This run uses the ASAP7 PDK with modified .lib files. The gates' delay, capacitance and power values were changed, so the results differ from those of the original ASAP7. The other PDK files (.lef, .gds, wire RC) are unchanged.

**src/rtl/retire_commit_unit.sv**
```systemverilog
// Retire/commit: architectural RAT update, freed-register FIFO, store-commit token counter.
// Latency: RAT write and FIFO push become visible the cycle after retirement; RAT read is combinational.
// Backpressure: free_valid/free_ready and store_commit_valid/ready handshakes; retire_stall is advisory, and overflows drop and set a sticky error.
module retire_commit_unit #(
  parameter int PHY_WIDTH  = 6,
  parameter int FREE_DEPTH = 8,
  parameter int STORE_MAX  = 4
) (
  input  logic                 clk,
  input  logic                 rst,
  input  logic                 retire_valid,
  input  logic                 store_valid,
  input  logic [4:0]           rd_arch_commit,
  input  logic [PHY_WIDTH-1:0] rd_phy_old_commit,
  input  logic [PHY_WIDTH-1:0] rd_phy_new_commit,
  output logic                 free_valid,
  output logic [PHY_WIDTH-1:0] free_phy,
  input  logic                 free_ready,
  output logic                 store_commit_valid,
  input  logic                 store_commit_ready,
  input  logic [4:0]           arch_rd_addr,
  output logic [PHY_WIDTH-1:0] arch_rd_phy,
  output logic                 retire_stall,
  output logic [31:0]          retired_count,
  output logic                 overflow_err
);

  localparam int AW = $clog2(FREE_DEPTH);
  localparam int SW = $clog2(STORE_MAX + 1);
  localparam logic [AW:0]   C_FULL    = (AW+1)'(FREE_DEPTH);
  localparam logic [AW:0]   C_FULL_M1 = (AW+1)'(FREE_DEPTH - 1);
  localparam logic [SW-1:0] C_SMAX    = SW'(STORE_MAX);
  localparam logic [SW-1:0] C_SMAX_M1 = SW'(STORE_MAX - 1);

  logic [PHY_WIDTH-1:0] r_rat [32];
  logic [PHY_WIDTH-1:0] r_fifo [FREE_DEPTH];
  logic [AW-1:0]        r_wr_ptr, r_rd_ptr;
  logic [AW:0]          r_cnt;
  logic [SW-1:0]        r_pend;
  logic [31:0]          r_ret_cnt;
  logic                 r_stall, r_err;

  logic          w_rat_wr, w_push, w_pop, w_full, w_push_ok, w_free_ovf;
  logic          w_hs, w_st_ovf;
  logic [AW:0]   w_cnt_nxt;
  logic [SW-1:0] w_pend_nxt;

  assign w_rat_wr   = retire_valid && (rd_arch_commit != 5'd0);
  assign w_push     = w_rat_wr && (rd_phy_old_commit != rd_phy_new_commit);
  assign w_full     = (r_cnt == C_FULL);
  assign w_pop      = free_valid && free_ready;
  // When full, a same-cycle pop frees the slot the push lands in.
  assign w_push_ok  = w_push && (!w_full || w_pop);
  assign w_free_ovf = w_push && w_full && !w_pop;
  assign w_hs       = store_commit_valid && store_commit_ready;
  assign w_st_ovf   = store_valid && (r_pend == C_SMAX) && !w_hs;

  assign free_valid         = (r_cnt != '0);
  assign free_phy           = r_fifo[r_rd_ptr];
  assign store_commit_valid = (r_pend != '0);
  assign arch_rd_phy        = r_rat[arch_rd_addr];
  assign retire_stall       = r_stall;
  assign retired_count      = r_ret_cnt;
  assign overflow_err       = r_err;

  // Next occupancy of the free FIFO and the pending-store counter.
  always_comb begin
    w_cnt_nxt = r_cnt;
    if (w_push_ok && !w_pop)      w_cnt_nxt = r_cnt + 1'b1;
    else if (!w_push_ok && w_pop) w_cnt_nxt = r_cnt - 1'b1;
    w_pend_nxt = r_pend;
    if (store_valid && !w_hs && (r_pend != C_SMAX)) w_pend_nxt = r_pend + 1'b1;
    else if (!store_valid && w_hs)                  w_pend_nxt = r_pend - 1'b1;
  end

  // Architectural RAT: identity mapping on reset, committed mapping on retire.
  always_ff @(posedge clk or negedge rst) begin
    if (!rst) begin
      for (int i = 0; i < 32; i++) r_rat[i] <= PHY_WIDTH'(i);
    end else if (w_rat_wr) begin
      r_rat[rd_arch_commit] <= rd_phy_new_commit;
    end
  end

  // Free FIFO storage; contents are meaningless while the count is zero.
  always_ff @(posedge clk) begin
    if (w_push_ok) r_fifo[r_wr_ptr] <= rd_phy_old_commit;
  end

  // FIFO pointers, counters, advisory stall and sticky overflow flag.
  always_ff @(posedge clk or negedge rst) begin
    if (!rst) begin
      r_wr_ptr  <= '0;
      r_rd_ptr  <= '0;
      r_cnt     <= '0;
      r_pend    <= '0;
      r_ret_cnt <= '0;
      r_stall   <= 1'b0;
      r_err     <= 1'b0;
    end else begin
      if (w_push_ok) r_wr_ptr <= r_wr_ptr + 1'b1;
      if (w_pop)     r_rd_ptr <= r_rd_ptr + 1'b1;
      r_cnt  <= w_cnt_nxt;
      r_pend <= w_pend_nxt;
      if (retire_valid || store_valid) r_ret_cnt <= r_ret_cnt + 32'd1;
      // Stall tracks the occupancy being entered, so it rises together with the count.
      r_stall <= (w_cnt_nxt >= C_FULL_M1) || (w_pend_nxt >= C_SMAX_M1);
      if (w_free_ovf || w_st_ovf) r_err <= 1'b1;
    end
  end

endmodule

```
**config.mk**
```make
export PLATFORM = asap7
export DESIGN_NAME = retire_commit_unit
export DESIGN_NICKNAME = d
export VERILOG_FILES = /design/src/rtl/retire_commit_unit.sv
export SDC_FILE = /design/constraint.sdc
export NUM_CORES = 1
export LEC_CHECK = 0
export BC_NLDM_LIB_FILES = /design/modified/asap7sc7p5t_AO_RVT_FF_nldm_211120.lib /design/modified/asap7sc7p5t_INVBUF_RVT_FF_nldm_220122.lib /design/modified/asap7sc7p5t_OA_RVT_FF_nldm_211120.lib /design/modified/asap7sc7p5t_SIMPLE_RVT_FF_nldm_211120.lib /design/modified/asap7sc7p5t_SEQ_RVT_FF_nldm_220123.lib
export BUFFER_PORTS_ARGS = -buffer_cell BUFx2_ASAP7_75t_R
export CAP_MARGIN = 25
export CORE_UTILIZATION = 50
export CORNER = BC
export CTS_CLUSTER_SIZE = 25
export DETAILED_ROUTE_END_ITERATION = 10
export PLACE_DENSITY = 0.77
export SLEW_MARGIN = 20
export SYNTH_ARGS = -nofsm -noshare
export SYNTH_HDL_FRONTEND = slang
export SYNTH_SLANG_ARGS = --single-unit
export TNS_END_PERCENT = 30
```
**constraint.sdc**
```tcl
# times in ps, capacitances in fF
create_clock -name clk -period 320 [get_ports clk]
set_input_delay 16 -clock clk [delete_from_list [all_inputs] [get_ports clk]]
set_output_delay 16 -clock clk [all_outputs]
set_load 2 [all_outputs]
```
**asap7_excerpts/config.mk**
```make
# Some lines of asap7/config.mk
# The design's config.mk overrides what is set with ?=.
export DONT_USE_CELLS          = *x1p*_ASAP7* *xp*_ASAP7*
export DONT_USE_CELLS          += SDF* ICG*
export PLACE_DENSITY ?= 0.60
export MIN_ROUTING_LAYER       ?= M2
export MIN_CLK_ROUTING_LAYER   ?= M4
export MAX_ROUTING_LAYER       ?= M7
```
**asap7_excerpts/tech.lef**
```lef
# Some lines of asap7/lef/asap7_tech_1x_201209.lef
LAYER M1
  TYPE ROUTING ;
  DIRECTION VERTICAL ;
  PITCH 0.036 ;
  WIDTH 0.018 ;
END M1
LAYER M2
  TYPE ROUTING ;
  DIRECTION HORIZONTAL ;
  WIDTH 0.018 ;
  PITCH 0.045 0.036 ;
END M2
LAYER M3
  TYPE ROUTING ;
  DIRECTION VERTICAL ;
  PITCH 0.036 ;
  WIDTH 0.018 ;
END M3
LAYER M4
  TYPE ROUTING ;
  DIRECTION HORIZONTAL ;
  PITCH 0.048 ;
  WIDTH 0.024 ;
END M4
LAYER M5
  TYPE ROUTING ;
  DIRECTION VERTICAL ;
  PITCH 0.048 ;
  WIDTH 0.024 ;
END M5
LAYER M6
  TYPE ROUTING ;
  DIRECTION HORIZONTAL ;
  PITCH 0.064 ;
  WIDTH 0.032 ;
END M6
LAYER M7
  TYPE ROUTING ;
  DIRECTION VERTICAL ;
  PITCH 0.064 ;
  WIDTH 0.032 ;
  TYPE ROUTING ;
  DIRECTION VERTICAL ;
END M7
# Some lines of asap7/lef/asap7sc7p5t_28_R_1x_220121a.lef
SITE asap7sc7p5t
  CLASS CORE ;
  SIZE 0.054 BY 0.270 ;
END asap7sc7p5t
```
**asap7_excerpts/setRC.tcl**
```tcl
# Some lines of asap7/setRC.tcl
# kohm/um and fF/um, for estimates until the routed wires are extracted.
set_layer_rc -layer M2 -resistance 4.62311E-02 -capacitance 1.84542E-01
set_layer_rc -layer M3 -resistance 3.63251E-02 -capacitance 1.53955E-01
set_layer_rc -layer M4 -resistance 2.03083E-02 -capacitance 1.89434E-01
set_layer_rc -layer M5 -resistance 1.93005E-02 -capacitance 1.71593E-01
set_layer_rc -layer M6 -resistance 1.18619E-02 -capacitance 1.76146E-01
set_layer_rc -layer M7 -resistance 1.25311E-02 -capacitance 1.47030E-01
set_wire_rc -signal -resistance 3.23151E-02 -capacitance 1.73323E-01
set_wire_rc -clock -resistance 5.13971E-02 -capacitance 1.44549E-01
```
**asap7_excerpts/modified/cells.lib**
```liberty
/* Modified .lib (not the original ASAP7 values) */
/* Excerpt of the modified library that the flow read. Cells: for some kinds of gate, the type with
   the most instances after synthesis of the first run. It also covers part of the worst setup path
   after synthesis of the first run. Some of that path's arcs have their delay table, with only the
   index points near the path's slews and loads. The other tables are samples, cut to their first
   index points. All files have the units and conditions of the first. Everything else is left out.
   */
/* /design/modified/asap7sc7p5t_AO_RVT_FF_nldm_211120.lib (modified) */
library (asap7sc7p5t_AO_RVT_FF_nldm_211120) {
  delay_model : table_lookup;
  capacitive_load_unit (1,ff);
  leakage_power_unit : "1pW";
  time_unit : "1ps";
  voltage_unit : "1V";
  nom_voltage : 0.77;
  lu_table_template (delay_template_7x7_x1) {
    variable_1 : input_net_transition;
    variable_2 : total_output_net_capacitance;
  }
  power_lut_template (power_template_7x7_x1) {
    variable_1 : input_transition_time;
    variable_2 : total_output_net_capacitance;
  }
  cell (AO21x1_ASAP7_75t_R) {
    area : 0.08748;
    leakage_power () {
      value : 82.8353;
    }
    pin (Y) {
      direction : output;
      function : "(A1 * A2) + (B)";
      timing () {
        related_pin : "A1";
        timing_sense : positive_unate;
        timing_type : combinational;
        cell_rise (delay_template_7x7_x1) {
          index_1 ("5, 10, 20");
          index_2 ("0.72, 1.44");
          values ( \
            "15.5049, 18.3653", \
            "16.6089, 19.4739", \
            "18.4368, 21.3542" \
          );
        }
      }
      internal_power () {
        related_pin : "B";
        when : "(!A1 * !A2)";
        rise_power (power_template_7x7_x1) {
          index_1 ("5, 10");
          index_2 ("0.72, 1.44");
          values ( \
            "0.159441, 0.166941", \
            "0.151785, 0.157957" \
          );
        }
      }
    }
    pin (A1) {
      direction : input;
      capacitance : 0.663409;
    }
    pin (A2) {
      direction : input;
      capacitance : 0.678565;
    }
    pin (B) {
      direction : input;
      capacitance : 0.678875;
    }
  }
}
/* /design/modified/asap7sc7p5t_INVBUF_RVT_FF_nldm_220122.lib (modified) */
library (asap7sc7p5t_INVBUF_RVT_FF_nldm_211120) {
  lu_table_template (delay_template_7x7_x1) {
    variable_1 : input_net_transition;
    variable_2 : total_output_net_capacitance;
  }
  cell (BUFx2_ASAP7_75t_R) {
    area : 0.0729;
    leakage_power () {
      value : 71.3225;
    }
    pin (Y) {
      direction : output;
      function : "A";
      timing () {
        related_pin : "A";
        timing_sense : positive_unate;
        timing_type : combinational;
        cell_rise (delay_template_7x7_x1) {
          index_1 ("5, 10");
          index_2 ("1.44, 2.88");
          values ( \
            "15.1429, 17.872", \
            "16.9625, 19.6846" \
          );
        }
      }
    }
    pin (A) {
      direction : input;
      capacitance : 0.41547;
    }
  }
  cell (INVx1_ASAP7_75t_R) {
    area : 0.04374;
    leakage_power () {
      value : 26.7453;
    }
    pin (Y) {
      direction : output;
      function : "!A";
      timing () {
        related_pin : "A";
        timing_sense : negative_unate;
        timing_type : combinational;
        cell_rise (delay_template_7x7_x1) {
          index_1 ("5, 10, 20");
          index_2 ("0.72, 1.44");
          values ( \
            "7.20728, 9.94776", \
            "9.2583, 12.2814", \
            "12.1609, 16.1764" \
          );
        }
      }
    }
    pin (A) {
      direction : input;
      capacitance : 0.587996;
    }
  }
}
/* /design/modified/asap7sc7p5t_OA_RVT_FF_nldm_211120.lib (modified) */
library (asap7sc7p5t_OA_RVT_FF_nldm_211120) {
  lu_table_template (delay_template_7x7_x1) {
    variable_1 : input_net_transition;
    variable_2 : total_output_net_capacitance;
  }
  cell (OA21x2_ASAP7_75t_R) {
    area : 0.10206;
    leakage_power () {
      value : 88.7947;
    }
    pin (Y) {
      direction : output;
      function : "(A1 * B) + (A2 * B)";
      timing () {
        related_pin : "A1";
        timing_sense : positive_unate;
        timing_type : combinational;
        cell_rise (delay_template_7x7_x1) {
          index_1 ("5, 10, 20");
          index_2 ("1.44, 2.88");
          values ( \
            "17.8315, 20.7166", \
            "19.4977, 22.3835", \
            "22.6922, 25.5483" \
          );
        }
      }
    }
    pin (A1) {
      direction : input;
      capacitance : 0.525603;
    }
    pin (A2) {
      direction : input;
      capacitance : 0.551216;
    }
    pin (B) {
      direction : input;
      capacitance : 0.540873;
    }
  }
}
/* /design/modified/asap7sc7p5t_SIMPLE_RVT_FF_nldm_211120.lib (modified) */
library (asap7sc7p5t_SIMPLE_RVT_FF_nldm_250407) {
  lu_table_template (delay_template_7x7) {
    variable_1 : input_net_transition;
    variable_2 : total_output_net_capacitance;
  }
  power_lut_template (power_template_7x7) {
    variable_1 : input_transition_time;
    variable_2 : total_output_net_capacitance;
  }
  cell (AND2x2_ASAP7_75t_R) {
    area : 0.08748;
    cell_leakage_power : 106.012;
    leakage_power () {
      value : 106.012;
    }
    pin (Y) {
      direction : output;
      function : "(A * B)";
      timing () {
        related_pin : "A";
        timing_sense : positive_unate;
        timing_type : combinational;
        cell_rise (delay_template_7x7) {
          index_1 ("5, 10");
          index_2 ("1.44, 2.88, 5.76");
          values ( \
            "15.5394, 18.2002, 22.7901", \
            "16.5766, 19.2349, 23.8187" \
          );
        }
      }
    }
    pin (A) {
      direction : input;
      capacitance : 0.407179;
    }
    pin (B) {
      direction : input;
      capacitance : 0.415448;
    }
  }
  cell (NAND2x1_ASAP7_75t_R) {
    area : 0.08748;
    cell_leakage_power : 67.181;
    leakage_power () {
      value : 67.181;
    }
    pin (Y) {
      direction : output;
      function : "(!A) + (!B)";
      timing () {
        related_pin : "A";
        timing_sense : negative_unate;
        timing_type : combinational;
        cell_rise (delay_template_7x7) {
          index_1 ("5, 10");
          index_2 ("0.72, 1.44, 2.88");
          values ( \
            "9.46103, 11.9038, 16.6521", \
            "11.4607, 13.918, 18.6987" \
          );
        }
      }
      internal_power () {
        related_pin : "B";
        rise_power (power_template_7x7) {
          index_1 ("5, 10");
          index_2 ("0.72, 1.44");
          values ( \
            "0.31079, 0.339794", \
            "0.283459, 0.308623" \
          );
        }
      }
    }
    pin (A) {
      direction : input;
      capacitance : 0.992662;
    }
    pin (B) {
      direction : input;
      capacitance : 0.994106;
    }
  }
  cell (NOR2x1_ASAP7_75t_R) {
    area : 0.08748;
    cell_leakage_power : 61.9284;
    leakage_power () {
      value : 61.9284;
    }
    pin (Y) {
      direction : output;
      function : "(!A * !B)";
      timing () {
        related_pin : "A";
        timing_sense : negative_unate;
        timing_type : combinational;
        cell_rise (delay_template_7x7) {
          index_1 ("5, 10");
          index_2 ("0.72, 1.44");
          values ( \
            "5.49154, 7.02048", \
            "6.47794, 8.05568" \
          );
        }
      }
    }
    pin (A) {
      direction : input;
      capacitance : 0.926024;
    }
    pin (B) {
      direction : input;
      capacitance : 0.938561;
    }
  }
  cell (OR3x1_ASAP7_75t_R) {
    area : 0.08748;
    cell_leakage_power : 72.8067;
    leakage_power () {
      value : 72.8067;
    }
    pin (Y) {
      direction : output;
      function : "(A) + (B) + (C)";
      timing () {
        related_pin : "C";
        timing_sense : positive_unate;
        timing_type : combinational;
        cell_fall (delay_template_7x7) {
          index_1 ("10, 20");
          index_2 ("0.72, 1.44, 2.88");
          values ( \
            "27.0286, 30.3902, 35.9684", \
            "29.2591, 32.6052, 38.1861" \
          );
        }
      }
    }
    pin (A) {
      direction : input;
      capacitance : 0.549104;
    }
    pin (B) {
      direction : input;
      capacitance : 0.515077;
    }
    pin (C) {
      direction : input;
      capacitance : 0.542865;
    }
  }
  cell (OR4x1_ASAP7_75t_R) {
    area : 0.10206;
    pin (Y) {
      direction : output;
      function : "(A) + (B) + (C) + (D)";
      timing () {
        related_pin : "D";
        timing_sense : positive_unate;
        timing_type : combinational;
        cell_fall (delay_template_7x7) {
          index_1 ("5, 10, 20, 40");
          index_2 ("0.72, 1.44, 2.88, 5.76");
          values ( \
            "33.3754, 37.1452, 43.3114, 53.6913", \
            "34.4168, 38.1839, 44.3435, 54.7225", \
            "36.39, 40.1674, 46.3267, 56.6868", \
            "39.5033, 43.3609, 49.609, 60.0576" \
          );
        }
      }
    }
    pin (A) {
      direction : input;
      capacitance : 0.551821;
    }
    pin (B) {
      direction : input;
      capacitance : 0.515462;
    }
    pin (C) {
      direction : input;
      capacitance : 0.514361;
    }
    pin (D) {
      direction : input;
      capacitance : 0.529572;
    }
  }
  cell (OR4x2_ASAP7_75t_R) {
    area : 0.11664;
    pin (Y) {
      direction : output;
      function : "(A) + (B) + (C) + (D)";
      timing () {
        related_pin : "B";
        timing_sense : positive_unate;
        timing_type : combinational;
        cell_fall (delay_template_7x7) {
          index_1 ("20, 40, 80");
          index_2 ("1.44, 2.88");
          values ( \
            "43.1559, 47.4397", \
            "48.964, 53.2641", \
            "58.2687, 62.7229" \
          );
        }
      }
    }
    pin (A) {
      direction : input;
      capacitance : 0.551841;
    }
    pin (B) {
      direction : input;
      capacitance : 0.515735;
    }
    pin (C) {
      direction : input;
      capacitance : 0.513814;
    }
    pin (D) {
      direction : input;
      capacitance : 0.528961;
    }
  }
  cell (OR5x1_ASAP7_75t_R) {
    area : 0.11664;
    pin (Y) {
      direction : output;
      function : "(A) + (B) + (C) + (D) + (E)";
      timing () {
        related_pin : "E";
        timing_sense : positive_unate;
        timing_type : combinational;
        cell_fall (delay_template_7x7) {
          index_1 ("20, 40");
          index_2 ("0.72, 1.44");
          values ( \
            "44.2758, 48.4281", \
            "47.3906, 51.5623" \
          );
        }
      }
    }
    pin (A) {
      direction : input;
      capacitance : 0.476566;
    }
    pin (B) {
      direction : input;
      capacitance : 0.438882;
    }
    pin (C) {
      direction : input;
      capacitance : 0.437198;
    }
    pin (D) {
      direction : input;
      capacitance : 0.437539;
    }
    pin (E) {
      direction : input;
      capacitance : 0.471785;
    }
  }
  cell (TIEHIx1_ASAP7_75t_R) {
    area : 0.04374;
    cell_leakage_power : 0.821604;
    leakage_power () {
      value : 0.821604;
    }
    pin (H) {
      direction : output;
      function : "1";
    }
  }
  cell (XNOR2x2_ASAP7_75t_R) {
    area : 0.16038;
    cell_leakage_power : 230.004;
    leakage_power () {
      value : 230.004;
    }
    pin (Y) {
      direction : output;
      function : "(A * B) + (!A * !B)";
      timing () {
        related_pin : "B";
        timing_sense : non_unate;
        timing_type : combinational;
        cell_rise (delay_template_7x7) {
          index_1 ("10, 20, 40");
          index_2 ("1.44, 2.88");
          values ( \
            "26.0976, 28.8169", \
            "29.2588, 31.9764", \
            "33.5808, 36.3012" \
          );
        }
      }
    }
    pin (A) {
      direction : input;
      capacitance : 1.01731;
    }
    pin (B) {
      direction : input;
      capacitance : 0.95348;
    }
  }
}
/* /design/modified/asap7sc7p5t_SEQ_RVT_FF_nldm_220123.lib (modified) */
library (asap7sc7p5t_SEQ_RVT_FF_nldm_220123) {
  lu_table_template (delay_template_7x7) {
    variable_1 : input_net_transition;
    variable_2 : total_output_net_capacitance;
  }
  power_lut_template (passive_power_template_7x1) {
    variable_1 : input_transition_time;
  }
  cell (DFFASRHQNx1_ASAP7_75t_R) {
    area : 0.37908;
    leakage_power () {
      value : 171.604;
    }
    pin (QN) {
      direction : output;
      function : "IQN";
      timing () {
        related_pin : "CLK";
        timing_sense : non_unate;
        timing_type : rising_edge;
        cell_fall (delay_template_7x7) {
          index_1 ("5, 10");
          index_2 ("0.72, 1.44, 2.88, 5.76");
          values ( \
            "29.2179, 32.3526, 37.4053, 45.1119", \
            "30.4437, 33.5823, 38.6356, 46.3399" \
          );
        }
      }
    }
    pin (CLK) {
      direction : input;
      capacitance : 0.422648;
      internal_power () {
        when : "(!D * !RESETN * !SETN * !QN)";
        rise_power (passive_power_template_7x1) {
          index_1 ("5, 10");
          values ( \
            "0.431505, 0.425261" \
          );
        }
      }
    }
    pin (D) {
      direction : input;
      capacitance : 0.52368;
    }
    pin (RESETN) {
      direction : input;
      capacitance : 0.674444;
    }
    pin (SETN) {
      direction : input;
      capacitance : 0.978146;
    }
    ff (IQN,IQNN) {
      clear : "!SETN";
      clocked_on : "CLK";
      next_state : "!D";
      preset : "!RESETN";
    }
  }
}
```
The following results are with the modified .lib, not the original.
== After elaboration in Yosys (flattened, before gate mapping) ==
Memories as Yosys holds them, arrays and structs flattened.
Index checks and enable logic that the tools add are counted.

* Multiplexer cells: 12
* Bitwise operators: 2
* $add $sub $neg: 7
* Eq/ne operators: 4
* Reduce and logical (&&, ||, !) cells: 27
* Order comparisons: 5

{| class="wikitable"
|+ Operators with widths
! cell !! number
|-
| bitwise mux 192 bit || 1
|-
| adder 32 x 1 -> 32 bit (second input constant) || 1
|-
| binary-select mux 6 bit (select 5 bit) || 1
|-
| demux 6 bit (select 5 bit) || 1
|-
| 2-to-1 mux 6 bit || 3
|-
| logical AND 1 bit || 15
|-
| >= comparator 6 bit (second input constant) || 2
|-
| inverter 5 -> 6 bit || 2
|-
| adder 3 x 1 -> 3 bit (second input constant) || 3
|-
| 2-to-1 mux 4 bit || 2
|-
| less-than comparator 6 x 1 -> 1 bit (second input constant) || 1
|-
| 2-to-1 mux 3 bit || 2
|-
| inequality test 6 bit || 1
|-
| zero test 1 bit || 5
|-
| nonzero test 5 bit || 1
|-
| adder 4 x 1 -> 4 bit (second input constant) || 1
|-
| equality test 4 bit (second input constant) || 1
|-
| >= comparator 4 x 3 -> 1 bit (second input constant) || 1
|-
| logical OR 1 bit || 4
|-
| nonzero test 4 bit || 1
|-
| subtractor 4 x 1 -> 4 bit (second input constant) || 1
|-
| equality test 3 bit (second input constant) || 1
|-
| >= comparator 3 x 2 -> 1 bit (second input constant) || 1
|-
| inequality test 3 bit (second input constant) || 1
|-
| other kinds (3) || 4
|}

* Memory bits (writable): 48
* Memories kept: 1
* Output and inout port bits: 48
* Input bits: 28
* Word-level logic and storage cells: 97
* Register bits: 239

{| class="wikitable"
|+ Memory list
! name !! depth !! bits a word !! read ports !! clocked after Yosys merged registers in !! wr ports !! line !! source
|-
| r_fifo || 8 || 6 || 1 || 0 || 1 || 36 || <nowiki>logic [PHY_WIDTH-1:0] r_fifo [FREE_DEPTH];</nowiki>
|}

== Longest topological paths before layout ==
Gate-level depths: netlist of the first run.

* Depth after elaboration: 10
* Mapped depth: 10
* Mapped depth without buffers: 7

== Least setup slack after synthesis of the first run ==
No wires, ideal clock.

* Path type: register to register
* Start: register r_ret_cnt[5] (netlist: retired_count[5])
* End: register r_ret_cnt[31] (netlist: retired_count[31])
* Library setup time: 11.8 ps
* Required time: 308.2 ps
* Setup slack: 42.2 ps
* Data arrival time: 266.0 ps
* Stages on the path, launching flop included: 7
* Cells stage by stage: DFFASRHQNx1 > OR4x2 > OR3x1 > OR4x1 > OR4x1 > OR5x1 > XNOR2x2

* Cells in the longest elaborated chain, start to end: 1

{| class="wikitable"
|+ RTL lines
! element !! line !! source
|-
| start: declaration || 40 || <nowiki>logic [31:0] r_ret_cnt;</nowiki>
|-
| start signal: assignment || 105 || <nowiki>if (retire_valid || store_valid) r_ret_cnt <= r_ret_cnt + 32'd1;</nowiki>
|-
| adder 32 x 1 -> 32 bit || 105 ||
|}

No other way between the ends.
A chain may end at the register's enable or synchronous reset.

== Worst setup path after layout of the first run ==
* Start: register r_rd_ptr[0]
* End: output port free_phy[0]

* Cells in the longest elaborated chain, start to end: 1

{| class="wikitable"
|+ RTL lines
! element !! line !! source
|-
| start: declaration || 37 || <nowiki>logic [AW-1:0] r_wr_ptr, r_rd_ptr;</nowiki>
|-
| start signal: assignment || 102 || <nowiki>if (w_pop) r_rd_ptr <= r_rd_ptr + 1'b1;</nowiki>
|-
| memory read (8 x 6 bit) || n/a ||
|-
| end: declaration || 17 || <nowiki>output logic [PHY_WIDTH-1:0] free_phy,</nowiki>
|}

No other way between the ends.

== Cells and area after synthesis of the first run, for the excerpt's cell types ==
{| class="wikitable"
|+ Cells by type
! cell !! number !! total area (µm²)
|-
| DFFASRHQNx1 || 233 || 88.326
|-
| AO21x1 || 213 || 18.633
|-
| NAND2x1 || 209 || 18.283
|-
| OA21x2 || 143 || 14.595
|-
| INVx1 || 132 || 5.774
|-
| BUFx2 || 123 || 8.967
|-
| NOR2x1 || 100 || 8.748
|-
| AND2x2 || 64 || 5.599
|-
| OR3x1 || 60 || 5.249
|-
| XNOR2x2 || 35 || 5.613
|-
| OR4x1 || 16 || 1.633
|-
| OR5x1 || 3 || 0.350
|-
| OR4x2 || 1 || 0.117
|-
| TIEHIx1 || 1 || 0.044
|-
| types not in the excerpt (20) || 241 || 35.269
|-
| all cells || 1,574 || 217.198
|}

== Slew, load and delay along the worst setup path after synthesis of the first run ==
No wires, ideal clock.

* Path type: register to register
* Launch clock arrival: 0.0 ps

{| class="wikitable"
|+ Arcs
! cell !! pins !! transitions !! input transition (ps) !! load (fF) !! cell delay (ps)
|-
| DFFASRHQNx1 || CLK to QN || rise to fall || 0.0 || 2.79 || 35.9
|-
| OR4x2 || B to Y || fall to fall || 21.1 || 2.54 || 46.7
|-
| OR3x1 || C to Y || fall to fall || 19.7 || 1.06 || 30.8
|-
| OR4x1 || D to Y || fall to fall || 13.7 || 1.55 || 39.4
|-
| OR4x1 || D to Y || fall to fall || 18.7 || 1.88 || 41.8
|-
| OR5x1 || E to Y || fall to fall || 21.0 || 0.86 || 45.3
|-
| XNOR2x2 || B to Y || fall to rise || 15.9 || 0.52 || 26.2
|}

* Data arrival time: 266.0 ps
* Required time: 308.2 ps
* Setup slack: 42.2 ps

The following results are with the modified .lib, not the original.
==> flow_summary_export.csv, run 1 <==
group,metric,value,unit
clock_network,cts_buffer_depth,3,
global_route,grt_max_degree,91,
clock_network,cts_resized,0,
global_route,m3_usage,20.7,%
setup_path,crit_chain,"BUFx3 > OA211x2 > OR3x1 > OA21x2 > BUFx2",
flow_run,maxCapViolCount,0,
floorplanning,die_h,22.8,um
clock_network,cts_buffers,41,
detailed_routing,wl_per_cell,2.20,um
timing,tns,0,ps
cells_and_area,antenna_cells,0,
placement,place_congestion,0.569,
setup_path,crit_type,"reg2out",
yosys,syn-cell-area,217,um2
timing,worst_pin_slew,163,ps
global_route,grt_use_total,10.4,%
cells_and_area,nFillCells,2147,
timing,max_freq,3340,MHz
floorplanning,rows,76,
setup_path,cp_max_fo,23,
global_route,grt_pass1_wl,7140,um
timing,post-route-period-util,93.4,%
timing,timing_hold_violations_final,0,
global_route,grt_busiest_layer,"M2",
placement,placed_area,231,um2
yosys,ys.flop_type,"DFFASRHQNx1",
yosys,postSynthCellCount,1574,
global_route,grt_pass1_vias,13682,
floorplanning,core_area,427,um2
setup_path,cp_top_family,"compound AO/OA/AOI/OAI gates",
floorplanning,die_w,22.8,um
timing,setup_viol,0,
cells_and_area,syn2layout_area_growth,13.2,%
cells_and_area,final_nets,1911,
yosys,synth_seq_cells,281,
floorplanning,die-area,522,um2
cells_and_area,ff_latch_area,102,um2
setup_path,cp_data_arrival_time,283,ps
status,status,"finished, final reports clean",
detailed_routing,drc,0,
setup_path,cp.required,304,ps
global_route,grt_use_m2,25.3,%
detailed_routing,viasPerCell,7.28,
yosys,postSynthAreaPerCell,0.138,um2
setup_path,end_kind,"primary output",
floorplanning,io_pins,76,
detailed_routing,drt_iter0_markers,407,
floorplanning,initial_core_util,50.9,%
placement,dp.final_hpwl,2910,um
timing,period_needed,299,ps
setup_path,cp_slowest_cell,"DFFASRHQNx1",
global_route,gr-total-overflow,0,
pwr,p_leak,124,nW
clock_network,root_buffer,"BUFx4",
clock_network,clk_latency,83,ps
detailed_routing,dr_total_vias,15050,
clock_network,clock-sinks,281,
clock_network,cts_tree,"done",
clock_network,cts.clk_slew.worst_paths,12,ps
hold_path,hold_class,"in2async",
yosys,synthArstFlopShare,82.9,%
timing,rsz0062_at_grt,"false",
cells_and_area,multi_input_comb_area,99.6,um2
detailed_routing,drt-total-wl,4540,um
setup_path,max_stage_delay,46,ps
pwr,ir_drop,7030,uV
setup_path,path_buf_inv,2,
detailed_routing,antenna_left,0,
timing,final_max_slew_viol_count,0,
yosys,yosysWarnings,1,
yosys,yosysSeqAreaShare,47.1,%
setup_path,cp-start-kind,"register",
cells_and_area,fin_area,246,um2
pwr,power.density,23600,mW/mm2
yosys,synth_cell_types,34,
global_route,m4_usage,2.47,%
detailed_routing,dr.pass1.iters,4,
clock_network,htree_levels,2,
timing,slew_headroom,48.9,%
placement,io_buffers,75,
timing,skew,4.42,ps
cells_and_area,layout_common_cells,"DFFASRHQNx1, TIEHIx1, AO21x1",
cells_and_area,drive_gt1_share,30.2,%
[tightest hold or removal path: cells and delay by family]
kind / cells / cell delay [ps]
buffers and inverters: 5 / 89
[Yosys cell counts (3+ instances only)]
master / count / area share (%)
DFFASRHQNx1: 233 / 41
AO21x1: 213 / 8.6
NAND2x1: 209 / 8.4
OA21x2: 143 / 6.7
INVx1: 132 / 2.7
BUFx2: 123 / 4.1
NOR2x1: 100 / 4.0
OA211x2: 73 / 3.9
AND2x2: 64 / 2.6
OR3x1: 60 / 2.4
AND3x1: 51 / 2.1
DFFHQNx1: 48 / 6.4
XNOR2x2: 35 / 2.6
OAI21x1: 16 / 0.86
OR4x1: 16 / 0.75
OR2x2: 14 / 0.56
AND4x1: 7 / 0.33
AOI211x1: 5 / 0.40
AO32x1: 4 / 0.21
AOI21x1: 4 / 0.21
OR3x4: 4 / 0.24
XOR2x2: 4 / 0.30
BUFx6f: 3 / 0.20
OR5x1: 3 / 0.16
[cell type report]
cell class	count	area share (%)
inverters	132	2.35
repair buffers	161	5.35
clock buffers	72	4.19
well taps	152	1.80
tie cells	233	4.14
flip-flops and latches	281	41.6
multi-input cells	1033	40.5
clock inverters	3	0.0711
[registers in the layout (all words and copies together) (netlist names)]
register / flops
r_cnt: 4
overflow_err: 1
retire_stall: 1
r_wr_ptr: 3
r_fifo: 48
r_pend: 3
retired_count: 32
r_rd_ptr: 3
r_rat: 186
[timing repair]
| item | CTS | global route |
|---|---|---|
| hold buffers | 48 | 4 |
| endpoints found under the hold margin | 160 | 8 |
| setup buffers | 0 | 0 |
[metal layers]
metal  wire [um]  up-vias
M1             -     5602
M2          1630     8290
M6             0        0
M7             0        -
M3          2210     1049
M5           117        0
M4           585      109
[power breakdown]
part | switching, mW | internal (mW) | total (mW)
clock network | 0.424 | 0.874 | 1.30
logic | 0.687 | 1.25 | 1.94
registers | 0.279 | 2.30 | 2.58
total | 1.39 | 4.43 | 5.82
[cell families (layout without fill, tap and decap cells)]
kind of cell / after synthesis / count (layout) / share of synthesized area (%)
simple gates: 533 / 533 / 21.8
compound gates: 460 / 460 / 21.0
flops: 281 / 281 / 47.1
buf+inv: 259 / 368 / 7.03
xor+xnor: 40 / 40 / 2.96
other cells: 1 / 233 / 0.0201
[through the flow]
stage	utilization [%]	power, mW	worst slack [ps]	std cells	hold WS (ps)
final	57.6	5.82	21.0	2067	3.89
after global placement	54.2	4.48	26.7	1938	41.6
after floorplan	-	4.26	42.2	1806	-4.63
after CTS	57.4	5.82	18.0	2061	0.145
after global routing	57.6	5.97	6.25	2067	0.506
after detailed placement	54.2	4.50	24.7	1938	41.4
[path summary, 6_finish.rpt]
check	start	to	cells after the start	slack, ps
setup / recovery	r_rd_ptr[0]$_DFFE_PN0P_	free_phy[0]	5	21
hold / removal	rst	r_rat[63]$_DFFE_PN0P_	5	4
setup reg to reg	retired_count[5]$_DFFE_PN0P_	retired_count[31]$_DFFE_PN0P_	6	26
hold reg to reg	r_fifo[3][5]$_DFFE_PP_	r_fifo[3][5]$_DFFE_PP_	2	42
max in group asynchronous	rst	r_rat[129]$_DFFE_PN1P_	7	209
min in group clk	rd_phy_new_commit[4]	r_rat[112]$_DFFE_PN0P_	3	5
Power figures use the tool's default switching activity.
==> run 2: changes to the inputs <==
Settings changed: BUFFER_PORTS_ARGS -buffer_cell BUFx2_ASAP7_75t_R to unset, CAP_MARGIN 25 to 20, DONT_BUFFER_PORTS set to 1, PLACE_DENSITY 0.77 to 0.76.
Clock period 320 ps to 380 ps, I/O delays scaled along.
The following results are with the modified .lib, not the original.
==> flow_summary_export.csv, run 2 (synthesis results as in run 1) <==
group,metric,value,unit
status,status,"finished, final reports clean",
timing,max_freq,3390,MHz
floorplanning,initial_core_util,50.9,%
setup_path,max_stage_delay,67,ps
clock_network,clock-sinks,281,
setup_path,cp_data_arrival_time,373,ps
setup_path,cp_top_family,"simple AND/OR/NAND/NOR gates",
detailed_routing,wl_per_cell,2.28,um
timing,setup_viol,0,
cells_and_area,regMostFlops,"r_rat",
timing,fin_worst_hold_slack,5.63,ps
detailed_routing,drc,0,
setup_path,path_buf_inv,0,
cells_and_area,final_nets,1854,
timing,slew_headroom,60.0,%
setup_path,rr_endpoint,"retired_count[18]$_DFFE_PN0P_",
timing,period_needed,295,ps
global_route,gr-total-overflow,0,
cells_and_area,ff_latch_area,102,um2
placement,placed_cells,1837,
floorplanning,die_h,22.8,um
placement,io_buffers,0,
clock_network,cts.clk_slew.worst_paths,12,ps
setup_path,cp_slowest_cell,"OR5x2",
pwr,ir_drop,6020,uV
timing,worst_pin_slew,128,ps
placement,place_congestion,0.570,
clock_network,root_buffer,"BUFx4",
pwr,power.density,19900,mW/mm2
flow_run,maxCapViolCount,0,
cells_and_area,layout_common_cells,"DFFASRHQNx1, TIEHIx1, AO21x1",
timing,rsz0062_at_grt,"false",
cells_and_area,multi_input_comb_area,99.6,um2
detailed_routing,drt_iter0_markers,363,
clock_network,clk_latency,84,ps
detailed_routing,drt-total-wl,4580,um
setup_path,end_kind,"register",
timing,post-route-period-util,77.6,%
floorplanning,rows,76,
cells_and_area,antenna_cells,0,
clock_network,cts_tree,"done",
clock_network,htree_levels,2,
detailed_routing,dr_total_vias,15065,
setup_path,crit_cells,6,
clock_network,cts_buffers,41,
setup_path,crit_chain,"OR5x1 > OR5x2 > OR2x2 > OR3x2 > OR3x1 > XNOR2x1",
hold_path,worstHoldPathCells,3,
floorplanning,core_area,427,um2
setup_path,r2r-start,"retired_count[1]$_DFFE_PN0P_",
setup_path,cp_max_fo,8,
setup_path,rr_worst_depth,6,
pwr,p_leak,121,nW
cells_and_area,syn2layout_area_growth,11.0,%
detailed_routing,dr.pass1.iters,4,
cells_and_area,drive_gt1_share,27.9,%
floorplanning,die-area,522,um2
detailed_routing,antenna_left,0,
cells_and_area,nFillCells,2105,
floorplanning,io_pins,76,
timing,final_max_slew_viol_count,0,
clock_network,cts_setup_buffers,0,
clock_network,cts_buffer_depth,3,
cells_and_area,fin_cells,2009,
global_route,grt_pass1_vias,13291,
timing,tns,0,ps
setup_path,cp-start-kind,"register",
clock_network,ctsHoldBuffers,89,
detailed_routing,viasPerCell,7.50,
global_route,grt_use_total,10.4,%
global_route,grt_pass1_wl,7090,um
floorplanning,die_w,22.8,um
setup_path,startpoint,"retired_count[1]$_DFFE_PN0P_",
timing,skew,4.98,ps
cells_and_area,largest_reg_flops,186,
cells_and_area,fin_util,56.5,%
setup_path,cp.required,458,ps
global_route,grt_max_degree,234,
setup_path,regToRegSetupSlack,85,ps
setup_path,critPathCapture,"retired_count[18]$_DFFE_PN0P_",
placement,dp.final_hpwl,2690,um
timing,timing_hold_violations_final,0,
setup_path,crit_type,"reg2reg",
hold_path,hold_class,"in2reg",
-- run 2: worst min-delay path by stage --
stage,from,to,slack (ps)
3_5_place_dp,store_valid,r_pend[0]$_DFF_PN0_,21
4_1_cts,rd_arch_commit[1],r_rat[34]$_DFFE_PN1P_,0.03
3_3_place_gp,rst,r_rat[23]$_DFFE_PN0P_,20
6_report,rd_arch_commit[0],overflow_err$_DFFE_PN0P_,6
5_1_grt,rd_arch_commit[3],r_rat[42]$_DFFE_PN0P_,0.06
2_1_floorplan,rst,r_rat[0]$_DFFE_PN1P_,-2
-- run 2: cell type report --
class | count | share of cell area, %
flip-flops and latches | 281 | 42.4
tie cells | 233 | 4.23
clock buffers | 66 | 4.06
well taps | 152 | 1.84
clock inverters | 8 | 0.230
repair buffers | 104 | 3.55
multi-input cells | 1033 | 41.3
inverters | 132 | 2.39
-- run 2: power by group --
group | switching, mW | internal (mW)
clock network | 0.371 | 0.710
logic | 0.552 | 1.01
registers | 0.229 | 1.93
-- run 2: per-layer routing --
metal / routed length (um) / up-vias / global-route usage (%)
M1: - / 5488 / -
M2: 1630 / 8397 / 24.8
M3: 2230 / 1060 / 20.8
M4: 608 / 118 / 3.50
M5: 103 / 2 / 1.81
M6: 3 / 0 / 0
M7: 0 / - / 0
-- run 2: per-stage QoR --
| stage | total power, mW | area [um2] | setup slack [ps] |
|---|---|---|---|
| floorplan | 3.59 | 227 | 99.9 |
| global placement | 3.63 | 223 | 92.0 |
| detailed placement | 3.65 | 223 | 89.9 |
| CTS | 4.81 | 240 | 87.7 |
| global route | 4.94 | 241 | 74.9 |
| finish | 4.81 | 241 | 85.3 |
-- run 2: tightest hold or removal path: stages --
cell and delay, ps:
OR3x1 15, OA211x2 31, AO21x1 19
==> run 3: changes to the inputs <==
Clock period 380 ps to 280 ps, I/O delays scaled along.
The following results are with the modified .lib, not the original.
==> flow_summary_export.csv, run 3 (synthesis results as in run 1) <==
group,metric,value,unit
cells_and_area,fin_cells,2040,
detailed_routing,dr.pass1.iters,4,
detailed_routing,drt_iter0_markers,401,
timing,postLayoutSetupSlackWorst,-3.39,ps
clock_network,cts_buffers,40,
clock_network,cts_buffer_depth,3,
cells_and_area,fin_area,244,um2
pwr,p_leak,123,nW
timing,max_freq,3530,MHz
clock_network,clk_latency,83,ps
timing,tns,-5.05,ps
setup_path,r2r-start,"retired_count[6]$_DFFE_PN0P_",
timing,slew_headroom,45.2,%
global_route,grt_pass1_vias,13427,
cells_and_area,fin_util,57.1,%
detailed_routing,m2_length,1620,um
timing,fin_worst_hold_slack,7.45,ps
timing,post-route-period-util,101,%
floorplanning,core_area,427,um2
global_route,gr-total-overflow,0,
timing,skew,3.65,ps
cells_and_area,final_nets,1884,
clock_network,htree_levels,2,
pwr,power_switching,1.55,mW
cells_and_area,syn2layout_area_growth,12.2,%
placement,place_ws,10.2,ps
pwr,ir_drop,8070,uV
hold_path,hp-start,"rd_phy_old_commit[3]",
setup_path,cp_data_arrival_time,269,ps
detailed_routing,dr_total_vias,15090,
setup_path,rr_endpoint,"retired_count[31]$_DFFE_PN0P_",
hold_path,hold_class,"in2reg",
pwr,sw_frac_of_total,23.7,%
detailed_routing,antenna_left,0,
placement,placed_cells,1853,
cells_and_area,drive_gt1_share,29.2,%
floorplanning,die_h,22.8,um
hold_path,holdPathEnd,"r_fifo[1][3]$_DFFE_PP_",
pwr,power.internal,5.00,mW
setup_path,end_kind,"primary output",
timing,timing_hold_violations_final,0,
setup_path,cp.required,266,ps
cells_and_area,largest_reg_flops,186,
floorplanning,initial_core_util,50.9,%
pwr,pwr-share-seq,44.8,%
timing,setup_viol,2,
setup_path,crit_type,"in2out",
detailed_routing,wl_per_cell,2.23,um
detailed_routing,drc,0,
floorplanning,die_w,22.8,um
floorplanning,io_pins,76,
global_route,grt_pass1_wl,7110,um
global_route,grt_max_degree,232,
pwr,power.density,26900,mW/mm2
pwr,comb_power_share,33.1,%
timing,period_needed,283,ps
status,violations,"negative setup slack",
timing,worst_pin_slew,176,ps
floorplanning,die-area,522,um2
detailed_routing,wl_m4,594,um
detailed_routing,drt-total-wl,4550,um
status,status,"finished, violations left",
setup_path,cp_max_fo,91,
flow_run,maxCapViolCount,0,
cells_and_area,antenna_cells,0,
clock_network,cts.clk_slew.worst_paths,12,ps
global_route,grt_use_total,10.3,%
cells_and_area,regMostFlops,"r_rat",
detailed_routing,viasPerCell,7.40,
placement,place_congestion,0.575,
pwr,p_clk_share,22.1,%
timing,rsz0062_at_grt,"true",
hold_path,worstHoldPathCells,5,
floorplanning,rows,76,
pwr,power,6.55,mW
clock_network,root_buffer,"BUFx4",
setup_path,cp-start-kind,"input port",
setup_path,rr_worst_depth,6,
clock_network,clock-sinks,281,
clock_network,cts_tree,"done",
cells_and_area,layout_common_cells,"DFFASRHQNx1, TIEHIx1, AO21x1",
detailed_routing,dr_wl_m3,2180,um
setup_path,regToRegSetupSlack,6,ps
placement,io_buffers,0,
placement,dp.final_hpwl,2670,um
placement,placed_area,224,um2
timing,final_max_slew_viol_count,0,
-- run 3: worst max-delay path by stage --
stage / start / to / slack, ps / depth (start not counted)
CTS: r_rd_ptr[0]$_DFFE_PN0P_ / free_phy[0] / 1 / 4
global route: r_rat[26]$_DFFE_PN0P_ / arch_rd_phy[2] / -2 / 6
finish: arch_rd_addr[0] / arch_rd_phy[5] / -3 / 7
detailed placement: retired_count[6]$_DFFE_PN0P_ / retired_count[31]$_DFFE_PN0P_ / 10 / 6
global placement: retired_count[6]$_DFFE_PN0P_ / retired_count[29]$_DFFE_PN0P_ / 12 / 7
floorplan: retired_count[5]$_DFFE_PN0P_ / retired_count[31]$_DFFE_PN0P_ / 2 / 6
-- run 3: what timing repair did --
action                                  4_1_cts  5_1_grt
hold buffers                                 98        6
setup buffers                                 0        6
endpoints found under the setup margin        0       11
endpoints found under the hold margin       489      112
-- run 3: critical path, cell delays in order --
cell and delay [ps]:
INVx1 37, BUFx6f 33, AO21x1 30, AOI21x1 11, AO32x1 42, OA21x2 22, OA21x2 23
-- run 3: final cells by class --
type	count	area (um2)
flip-flops and latches	281	102
well taps	152	4.43
inverters	132	5.82
tie cells	233	10.2
repair buffers	135	11.2
clock buffers	69	9.89
clock inverters	5	0.292
multi-input cells	1033	99.6
fillers	2152	183
-- run 3: layer usage --
layer | track usage [%] | share of wire, %
M2 | 24.9 | 36
M3 | 20.2 | 48
M4 | 3.21 | 13
M5 | 2.53 | 3.0
M6 | 0 | 0.11
M7 | 0 | 0
-- run 3: power by group through the flow --
stage,Sequential [mW],Clock (mW),Combinational [mW]
floorplan,2.92,0,1.95
global placement,2.97,0,1.99
detailed placement,2.97,0,2.00
CTS,2.94,1.46,2.14
global route,2.95,1.52,2.26
finish,2.93,1.45,2.17
